### config.mk
export PLATFORM = ihp-sg13g2
export DESIGN_NAME = state_machine
export DESIGN_NICKNAME = d
export VERILOG_FILES = /design/src/rtl/state_machine.sv
export SDC_FILE = /design/constraint.sdc
export NUM_CORES = 1
export LEC_CHECK = 0
export ABC_AREA = 1
export BUFFER_PORTS_ARGS = -buffer_cell sg13g2_buf_4
export CELL_PAD_IN_SITES_DETAIL_PLACEMENT = 1
export CELL_PAD_IN_SITES_GLOBAL_PLACEMENT = 1
export CORE_MARGIN = 20
export CORE_UTILIZATION = 48
export CTS_BUF_LIST = sg13g2_buf_8
export DETAILED_ROUTE_END_ITERATION = 8
export PLACE_DENSITY = 0.91
export SLEW_MARGIN = 20
export SYNTH_ARGS = -nofsm -noshare
export SYNTH_HDL_FRONTEND = slang
export SYNTH_SLANG_ARGS = --single-unit
### constraint.sdc
create_clock -name clk -period 1.85 [get_ports clk]
set_input_delay 0.185 -clock clk [delete_from_list [all_inputs] [get_ports clk]]
set_output_delay 0.185 -clock clk [all_outputs]
set_load 0.005 [all_outputs]
### src/rtl/state_machine.sv
// PUF sweep sequencer: walks every ring-oscillator loop once per run, starting
// at a latched challenge index. Each loop is evaluated REPETITIONS times as
// reset -> enable for EVAL_TIME cycles -> store strobe.
module state_machine #(
  parameter int NUM_LOOPS        = 1280,
  parameter int REPETITIONS_BITS = 16,
  parameter int REPETITIONS      = 2,
  parameter int EVAL_TIME_BITS   = 16,
  parameter int EVAL_TIME        = 8,
  parameter int CHALLENGE_BITS   = 8,
  localparam int SEL_W           = $clog2(NUM_LOOPS - 1) + 1
) (
  input  logic                      clk,
  input  logic                      reset,
  input  logic                      start,
  input  logic [CHALLENGE_BITS-1:0] challenge,
  output logic                      done,
  output logic                      reset_puf,
  output logic [SEL_W-1:0]          select_puf,
  output logic                      enable_puf,
  output logic                      store_response_puf
);

  typedef enum logic [2:0] {
    ST_IDLE  = 3'd0,
    ST_RST   = 3'd1,
    ST_EVAL  = 3'd2,
    ST_STORE = 3'd3,
    ST_DONE  = 3'd4
  } state_e;

  // Terminal values; all counter compares are exact equality.
  localparam logic [REPETITIONS_BITS-1:0] REP_LAST  = REPETITIONS_BITS'(REPETITIONS - 1);
  localparam logic [EVAL_TIME_BITS-1:0]   EVAL_LAST = EVAL_TIME_BITS'(EVAL_TIME - 1);
  localparam logic [SEL_W-1:0]            LOOP_LAST = SEL_W'(NUM_LOOPS - 1);

  state_e                      state_q, state_d;
  logic [REPETITIONS_BITS-1:0] rep_cnt_q, rep_cnt_d;
  logic [EVAL_TIME_BITS-1:0]   eval_cnt_q, eval_cnt_d;
  logic [SEL_W-1:0]            loop_cnt_q, loop_cnt_d;
  logic [SEL_W-1:0]            loop_idx_q, loop_idx_d;

  // State and counter registers, cleared asynchronously by reset.
  always_ff @(posedge clk or posedge reset) begin
    if (reset) begin
      state_q    <= ST_IDLE;
      rep_cnt_q  <= '0;
      eval_cnt_q <= '0;
      loop_cnt_q <= '0;
      loop_idx_q <= '0;
    end else begin
      state_q    <= state_d;
      rep_cnt_q  <= rep_cnt_d;
      eval_cnt_q <= eval_cnt_d;
      loop_cnt_q <= loop_cnt_d;
      loop_idx_q <= loop_idx_d;
    end
  end

  // Next-state and counter update logic.
  always_comb begin
    state_d    = state_q;
    rep_cnt_d  = rep_cnt_q;
    eval_cnt_d = eval_cnt_q;
    loop_cnt_d = loop_cnt_q;
    loop_idx_d = loop_idx_q;
    case (state_q)
      ST_IDLE: begin
        if (start) begin
          // Out-of-range challenges start the sweep at loop 0.
          if (32'(challenge) >= 32'(NUM_LOOPS)) begin
            loop_idx_d = '0;
          end else begin
            loop_idx_d = SEL_W'(challenge);
          end
          rep_cnt_d  = '0;
          loop_cnt_d = '0;
          state_d    = ST_RST;
        end else begin
          state_d = ST_IDLE;
        end
      end
      ST_RST: begin
        eval_cnt_d = '0;
        state_d    = ST_EVAL;
      end
      ST_EVAL: begin
        if (eval_cnt_q == EVAL_LAST) begin
          state_d = ST_STORE;
        end else begin
          eval_cnt_d = eval_cnt_q + EVAL_TIME_BITS'(1);
        end
      end
      ST_STORE: begin
        if (rep_cnt_q != REP_LAST) begin
          rep_cnt_d = rep_cnt_q + REPETITIONS_BITS'(1);
          state_d   = ST_RST;
        end else begin
          rep_cnt_d  = '0;
          loop_cnt_d = loop_cnt_q + SEL_W'(1);
          if (loop_cnt_q == LOOP_LAST) begin
            // Last loop done: the index is left on the final loop so
            // select_puf keeps showing it while idle.
            state_d = ST_DONE;
          end else begin
            if (loop_idx_q == LOOP_LAST) begin
              loop_idx_d = '0;
            end else begin
              loop_idx_d = loop_idx_q + SEL_W'(1);
            end
            state_d = ST_RST;
          end
        end
      end
      ST_DONE: begin
        state_d = ST_IDLE;
      end
      default: begin
        state_d = ST_IDLE;
      end
    endcase
  end

  // Moore output decode from the state register.
  always_comb begin
    done               = 1'b0;
    reset_puf          = 1'b0;
    enable_puf         = 1'b0;
    store_response_puf = 1'b0;
    case (state_q)
      ST_RST:   reset_puf          = 1'b1;
      ST_EVAL:  enable_puf         = 1'b1;
      ST_STORE: store_response_puf = 1'b1;
      ST_DONE:  done               = 1'b1;
      default:  done               = 1'b0;
    endcase
  end

  assign select_puf = loop_idx_q;

endmodule

Word-level counts from Yosys, hierarchy flattened

Index checks and enable logic that the tools add are counted.

Reduce and logical (&&, ||, !) cells: 7
Add/sub/neg operators: 4
Mux-type cells: 22
Equal/unequal tests: 13

Operators by type and width:

| kind                                                                     | count |
|---|---|
| 12-bit 2-to-1 mux                                                        | 6 |
| 16-bit case mux with 2 select lines                                      | 2 |
| 16-bit 2-to-1 mux                                                        | 3 |
| 12-bit case mux with 2 select lines                                      | 2 |
| 16-bit by 1-bit adder with 16-bit output, second input constant          | 2 |
| 12-bit by 1-bit adder with 12-bit output, second input constant          | 2 |
| 12-bit by 11-bit equality test with 1-bit output, second input constant  | 2 |
| 16-bit by 3-bit equality test with 1-bit output, second input constant   | 1 |
| 16-bit by 1-bit inequality test with 1-bit output, second input constant | 1 |
| 3-bit case mux with 4 select lines                                       | 1 |
| 2-bit inequality test, second input constant                             | 5 |
| 3-bit 2-to-1 mux                                                         | 3 |
| 3-bit by 2-bit equality test with 1-bit output, second input constant    | 2 |
| 1-bit 2-to-1 mux                                                         | 5 |
| 2-bit AND reduction                                                      | 2 |
| 4-bit AND reduction                                                      | 1 |
| 2-bit nonzero test                                                       | 2 |
| 3-bit by 1-bit equality test with 1-bit output, second input constant    | 1 |
| 3-bit equality test, second input constant                               | 1 |
| 3-bit logical NOT                                                        | 1 |
| 3-bit AND reduction                                                      | 1 |

Input port bits: 11
Output and inout port bits: 16
Register bits: 59
Logic and storage cells: 51

Depth between registers and ports, before layout

Gate-level depths: netlist of the first run.

Depth in word-level cells: 5
Depth in mapped cells: 12

Worst setup path after synthesis of the first run

Ideal clock, no wire load.

Path kind: register -> register
From: reg rep_cnt_q[0]
To: reg rep_cnt_q[15]
Arrival: 1.138 ns
Required time: 1.730 ns
Setup slack: 0.592 ns
Library setup time: 0.120 ns
Clock period less this slack: 1.258 ns
Cell stages (with the launch flop): 10
Cell sequence: dfrbpq_1 nand2_2 nor3_2 nand4_1 nor3_2 nand4_1 nor2_2 nand3_1 nand3_1 nand2_1

Longest elaborated chain between the ends: 3

Ends and longest elaborated chain:

| what                                                                                                          | RTL line | text |
|---|---|---|
| from (decl)                                                                                                   | 38       | `logic [REPETITIONS_BITS-1:0] rep_cnt_q, rep_cnt_d;` |
| from (signal assigned)                                                                                        | 53       | `rep_cnt_q <= rep_cnt_d;` |
| 16-bit by 1-bit adder with 16-bit output or 16-bit by 1-bit inequality test with 1-bit output (tied branches) | 96, 95   |  |
| 16-bit 2-to-1 mux (*)                                                                                         | 95       | `if (rep_cnt_q != REP_LAST) begin` |
| 16-bit case mux with 2 select lines (*)                                                                       | 67       | `case (state_q)` |

Every way passes the cells marked *; elsewhere a longest branch is shown, timed or not.
A chain may end at the register's enable or synchronous reset.

Worst setup path in the final report of the first run

Ends and elaborated chain as after synthesis.

==> reports/metrics.json, run 1 <==
{
  "sta": {
    "pins_over_their_fanout_limit": 1,
    "final-max-slew-violation-count": 0,
    "relSlewSlack": 0.8816,
    "min_tclk_post_route_ns": 1.660,
    "finalClockSkew_ns": 0.005950,
    "timing_hold_violations_final": 0,
    "fin_setup_tns_ns": 0,
    "fmax_mhz": 602.4,
    "worst_slack_ns": 0.1901,
    "timing.final.setup_violations": 0,
    "finalCritPeriodShare": 0.8973,
    "rsz_0062_raised_after_global_routing": "false",
    "worst-slew-pin-transition_ns": 0.2968
  },
  "layout": {
    "syn2layout_area_growth_pct": 16.52,
    "finalNetCount": 447,
    "register_area_mm2": 0.002890,
    "drive_gt1_frac": 0.1549,
    "final_area_mm2": 0.006436,
    "multi_input_area_mm2": 0.002174,
    "nFillCells": 754,
    "finalNonFillerCells": 439,
    "insertedDiodeCount": 0
  },
  "worst_setup_path": {
    "cpMaxStageDelayCell": "nand4_1",
    "critical_path_launch_point_type": "flip-flop",
    "crit_path_end_kind": "flip-flop",
    "worstPathArrival_ns": 1.77,
    "worst-endpoint-required_ns": 1.96,
    "crit_path_end": "rep_cnt_q[15]",
    "worstSetupStartpoint": "rep_cnt_q[0]",
    "critical_path_class": "flip-flop to flip-flop",
    "cpPeakStageDelay_ns": 0.30,
    "register_to_register_setup_slack_ns": 0.19,
    "critical_path.max_fanout": 5,
    "r2r_end": "rep_cnt_q[15]",
    "timing.critical_path.cells": "nand2_2 > nor3_2 > nand4_1 > nor3_2 > nand4_1 > nor2_2 > nand3_1 > nand3_1 > nand2_1",
    "r2r_cells": 9,
    "r2r_start": "rep_cnt_q[0]"
  },
  "min_path": {
    "min_path_type": "input port to flip-flop"
  },
  "routing": {
    "drt_pass1_iterations": 4,
    "drc": 0,
    "first_iter_violations": 187,
    "antenna_left": 0,
    "avgViaCountPerCell": 6.323,
    "route.detailed.wl_per_inst_um": 25.44,
    "num_vias": 2776,
    "routed_wire_length_um": 11170
  },
  "global_route": {
    "grt_max_degree": 17,
    "gr-total-overflow": 0,
    "antenna_violations_before_repair": 0,
    "gr-usage-all-layers": 0.07433,
    "grt_first_pass_wirelength_um": 18190,
    "first_global_vias": 2916
  },
  "power": {
    "vdd_ir_drop_max_mv": 4.186,
    "intPower_w": 0.002338,
    "p_sw_frac": 0.1437,
    "pwr-share-comb": 0.012,
    "power_density_mw_per_mm2": 424.2,
    "net-switching-power_w": 0.0003923,
    "pwr-share-seq": 0.604,
    "power.clock.fraction": 0.383,
    "power.leakage_nw": 269.4
  },
  "synthesis": {
    "yosys.area.top_type": "dfrbpq_1",
    "synth_largest_type_area_fraction": 0.5234,
    "syn-instance-count": 376,
    "synth_cell_type_count": 27,
    "yosys-top-cells-area": "dfrbpq_1 (52%), inv_1 (6.6%), a21oi_1 (6.2%)",
    "ys_seq_area_frac": 0.5234,
    "synth_common_cells": "inv_1 (67), dfrbpq_1 (59), a21oi_1 (38), nand2_1 (38), nor2_1 (36)",
    "syn_avg_cell_area_um2": 14.69,
    "synthesized_flop_and_latch_total": 59,
    "synth.most_common_cell": "inv_1",
    "synth_flop_cell": "dfrbpq_1",
    "syn-num-nets": 387,
    "yosys_warnings": 1,
    "post_synthesis_cell_area_mm2": 0.005523
  },
  "place": {
    "dp_hpwl_um": 8360,
    "dpl_worst_slack_ns": 0.2671,
    "placedCellCount": 417,
    "gp_congestion": 0.5208,
    "detailed_place.area_mm2": 0.006007,
    "placement.io_buffers": 26
  },
  "floorplan": {
    "tapcell.inserted": 0,
    "start_util": 0.5056,
    "die_area_mm2": 0.02169,
    "core_area_mm2": 0.01092,
    "rows": 27,
    "io_pins": 27,
    "dieHeight_um": 147.3,
    "die_w_um": 147.3
  },
  "clocking": {
    "cts-root-to-sink-buffers": 2,
    "tritoncts": "done",
    "cts-buffers-inserted": 17,
    "post_cts.resized_instances": 0,
    "post-cts-setup-buffers": 0,
    "postCtsHoldBufs": 0,
    "cts.reportedPaths.clkPinSlew_ns": 0.03,
    "clock-sinks": 59,
    "cts_root_buffer": "buf_8",
    "htree_num_levels": 4,
    "skew_pair_late_insertion_delay_ns": 0.23
  },
  "run_status": {
    "violations": "max-fanout violations",
    "status": "finished, violations left"
  },
  "run": {
    "max-cap-violations": 0
  }
}
==> routing by layer <==
layer | GRT usage | vias up | wire, µm
Metal4 | 0.001284 | 2 | 328
Metal3 | 0.1077 | 59 | 4517
Metal5 | 0 | - | 6
Metal2 | 0.2001 | 1300 | 6315
Metal1 | - | 1415 | -
==> worst min-delay path by stage <==
stage                        startpoint       endpoint  slack [ns]  cells after the start
after global placement    loop_cnt_q[4]  loop_cnt_q[4]        0.28                      2
after floorplan           loop_cnt_q[4]  loop_cnt_q[4]        0.26                      2
after detailed placement  loop_cnt_q[4]  loop_cnt_q[4]        0.29                      2
final                      challenge[1]  select_puf[1]        0.14                      3
after CTS                  challenge[5]  select_puf[5]        0.13                      3
after global routing       challenge[0]  select_puf[0]        0.12                      3
==> sequential cells by signal, summed over array words and instances (netlist names) <==
| name | cells |
|---|---|
| loop_cnt_q | 12 |
| rep_cnt_q | 16 |
| eval_cnt_q | 16 |
| state_q | 3 |
| select_puf | 12 |
==> stage by stage <==
| stage | power [W] | hold slack, ns | util |
|---|---|---|---|
| 5_1_grt | 0.002799 | 0.1183 | 0.5891 |
| 6_report | 0.002730 | 0.1389 | 0.5891 |
| 4_1_cts | 0.002747 | 0.1291 | 0.5891 |
| 3_5_place_dp | 0.001697 | 0.2936 | 0.5499 |
| 3_3_place_gp | 0.001696 | 0.2792 | 0.5499 |
| 2_1_floorplan | 0.001678 | 0.2647 | - |
==> cell type report <==
type | instances | share of cell area
Sequential cell | 59 | 0.4491
Timing Repair Buffer | 48 | 0.08373
Clock inverter | 5 | 0.004229
Inverter | 72 | 0.06287
Clock buffer | 17 | 0.06231
Multi-Input combinational cell | 238 | 0.3377
==> power by group through the flow <==
stage	registers (W)	clock network, W	logic [W]
after floorplan	0.00167	0	0.0000118
after global placement	0.00166	0	0.0000328
after detailed placement	0.00166	0	0.0000332
after CTS	0.00165	0.00106	0.0000334
after global routing	0.00165	0.00111	0.0000364
final	0.00165	0.00105	0.0000330
==> worst max-delay path, delay by kind of cell (launching register included) <==
kind | cells | cell delay, ns
simple gates | 9 | 1.31
flops | 1 | 0.24
==> logic make-up after synthesis <==
group / after synthesis / synth area share
AOI/OAI and AO/OA: 80 / 0.1359
xor gates and xnor gates: 2 / 0.005257
buffers and inverters: 79 / 0.08312
DFF: 59 / 0.5234
and+or+nand+nor: 156 / 0.2523
==> layout by cell type (no fill, tap or decap), drive strengths merged, types with 9 or more instances in the layout <==
cell type	count
buf	65
o21ai	30
a21oi	39
dfrbpq	59
a22oi	11
nor3	22
nor2	41
nand3	21
nand4	9
inv	77
nand2	43
Power figures use the tool's default switching activity.
==> run 2: changes to the inputs <==
- CELL_PAD_IN_SITES_DETAIL_PLACEMENT: 1 -> default
- CELL_PAD_IN_SITES_GLOBAL_PLACEMENT: 1 -> default
- CORE_UTILIZATION: 48 -> 60
==> run 2 against run 1 <==
  * The run still ends with max-fanout violations unresolved
  * Clock-buffer cell count stayed put
  * Non-clock buffer count stayed put
  * Die area is 15% lower
  * First-iteration DRC count is 13% lower
  * Utilization is 15 points higher
  * Critical endpoint is now select_puf[2]
  * Largest power group unchanged
==> reports/metrics.json, run 2 (synthesized netlist as in run 1, its figures left out) <==
{
  "run_status": {
    "status": "finished, violations left",
    "violations": "max-fanout violations"
  },
  "sta": {
    "pins_over_their_fanout_limit": 1,
    "relSlewSlack": 0.9043,
    "fmax_mhz": 626.5,
    "finalCritPeriodShare": 0.8628,
    "finalClockSkew_ns": 0.004161,
    "fin_setup_tns_ns": 0,
    "timing.final.setup_violations": 0,
    "final-max-slew-violation-count": 0,
    "timing_hold_violations_final": 0,
    "rsz_0062_raised_after_global_routing": "false",
    "worst-slew-pin-transition_ns": 0.2401,
    "min_tclk_post_route_ns": 1.596
  },
  "routing": {
    "route.metal4.wl_um": 364,
    "antenna_left": 0,
    "num_vias": 2666,
    "wire_length_on_metal2_um": 5118,
    "wl_metal3_um": 3898,
    "routed_wire_length_um": 9418,
    "route.detailed.wl_per_inst_um": 21.45,
    "drt_pass1_iterations": 4,
    "first_iter_violations": 163,
    "avgViaCountPerCell": 6.073,
    "drc": 0
  },
  "floorplan": {
    "start_util": 0.6374,
    "dieHeight_um": 135.9,
    "die_area_mm2": 0.01848,
    "tapcell.inserted": 0,
    "rows": 24,
    "die_w_um": 135.9,
    "io_pins": 27,
    "core_area_mm2": 0.008666
  },
  "power": {
    "power.clock.fraction": 0.379,
    "intPower_w": 0.002338,
    "p_sw_frac": 0.1374,
    "fin_total_pwr_w": 0.002710,
    "power.leakage_nw": 180.4,
    "net-switching-power_w": 0.0003723,
    "pwr-share-comb": 0.012,
    "vdd_ir_drop_max_mv": 6.769,
    "power_density_mw_per_mm2": 421.2,
    "pwr-share-seq": 0.609
  },
  "run": {
    "max-cap-violations": 0
  },
  "global_route": {
    "gr-max-usage-layer": "Metal2",
    "grt_first_pass_wirelength_um": 15460,
    "gr-total-overflow": 0,
    "grt_max_degree": 17,
    "grtUsagemetal4": 0,
    "first_global_vias": 2601,
    "antenna_violations_before_repair": 0,
    "grt_util_metal3": 0.1112,
    "gr-usage-all-layers": 0.07453,
    "groute.layer.metal2.usage": 0.1974
  },
  "worst_setup_path": {
    "worstPathArrival_ns": 1.69,
    "crit_path_end_kind": "flip-flop",
    "worst-endpoint-required_ns": 1.94,
    "r2r_cells": 10,
    "r2r_end": "select_puf[2]",
    "critical_path_launch_point_type": "flip-flop",
    "critical_path.max_fanout": 8,
    "register_to_register_setup_slack_ns": 0.25,
    "critical_path_class": "flip-flop to flip-flop",
    "r2r_start": "rep_cnt_q[0]"
  },
  "min_path": {
    "hold_path_startpoint": "challenge[1]",
    "min_to": "select_puf[1]",
    "worst_hold_path.num_cells": 3,
    "min_path_type": "input port to flip-flop"
  },
  "layout": {
    "nFillCells": 399,
    "final_core_utilization": 0.7427,
    "multi_input_area_mm2": 0.002174,
    "commonest_non_fill_non_tap_cells_in_the_layout": "inv_1 (72), dfrbpq_1 (59), nand2_1 (38), a21oi_1 (38), nor2_1 (36)",
    "drive_gt1_frac": 0.1549,
    "insertedDiodeCount": 0,
    "syn2layout_area_growth_pct": 16.52,
    "register_area_mm2": 0.002890,
    "finalNetCount": 447,
    "most_frequent_standard_cell_in_the_layout_excluding_fill_and_tap_cells": "inv_1",
    "top_regs": "eval_cnt_q x16, rep_cnt_q x16"
  },
  "clocking": {
    "postCtsHoldBufs": 0,
    "clock-sinks": 59,
    "htree_num_levels": 4,
    "cts-root-to-sink-buffers": 2,
    "cts_root_buffer": "buf_8",
    "post-cts-setup-buffers": 0,
    "tritoncts": "done",
    "cts-buffers-inserted": 17,
    "cts.reportedPaths.clkPinSlew_ns": 0.03,
    "skew_pair_late_insertion_delay_ns": 0.22,
    "post_cts.resized_instances": 0
  },
  "place": {
    "dp_hpwl_um": 7261,
    "placement.io_buffers": 26,
    "gp_congestion": 0.5396
  }
}
run 2: worst max path at each step:
stage,cells after the start,start,to,slack [ns]
global route,10,rep_cnt_q[0],select_puf[7],0.15
detailed placement,8,rep_cnt_q[13],select_puf[7],0.33
CTS,9,rep_cnt_q[0],select_puf[7],0.28
floorplan,1,reset,eval_cnt_q[0],0.42
finish,10,rep_cnt_q[0],select_puf[2],0.25
global placement,9,rep_cnt_q[0],rep_cnt_q[15],0.39
run 2: layout make-up:
| class | count | area share |
|---|---|---|
| Inverter | 72 | 0.06287 |
| Timing Repair Buffer | 48 | 0.08373 |
| Clock inverter | 5 | 0.004229 |
| Sequential cell | 59 | 0.4491 |
| Clock buffer | 17 | 0.06231 |
| Multi-Input combinational cell | 238 | 0.3377 |
run 2: critical path, cell delays in order, from the launching register on:
cell and delay, ns:
dfrbpq_1 0.23, nand4_1 0.16, nor2_1 0.10, nand3_1 0.17, nand2_1 0.13, nand2_2 0.11, nor2_2 0.14, buf_1 0.20
o21ai_1 0.11, inv_1 0.06, a22oi_1 0.05
run 2: power by group through the flow:
stage	sequential (W)	combinational [W]	clock, W
3_3_place_gp	0.00166	0.0000324	0
6_report	0.00165	0.0000323	0.00103
4_1_cts	0.00165	0.0000329	0.00105
2_1_floorplan	0.00167	0.0000118	0
5_1_grt	0.00165	0.0000352	0.00110
3_5_place_dp	0.00166	0.0000327	0
run 2: layer usage:
metal | share of wire | vias up
Metal5 | 0.0038 | -
Metal2 | 0.54 | 1183
Metal3 | 0.41 | 64
Metal4 | 0.039 | 5
Metal1 | - | 1414
run 2: per-stage QoR:
step | hold slack, ns | cells | setup WS (ns) | cell area [µm²]
2_1_floorplan | 0.2647 | 376 | 0.4223 | 5523
3_3_place_gp | 0.2792 | 417 | 0.3949 | 6007
3_5_place_dp | 0.2816 | 417 | 0.3320 | 6007
4_1_cts | 0.1239 | 439 | 0.2765 | 6436
5_1_grt | 0.1227 | 439 | 0.1494 | 6436
6_report | 0.1382 | 439 | 0.2539 | 6436
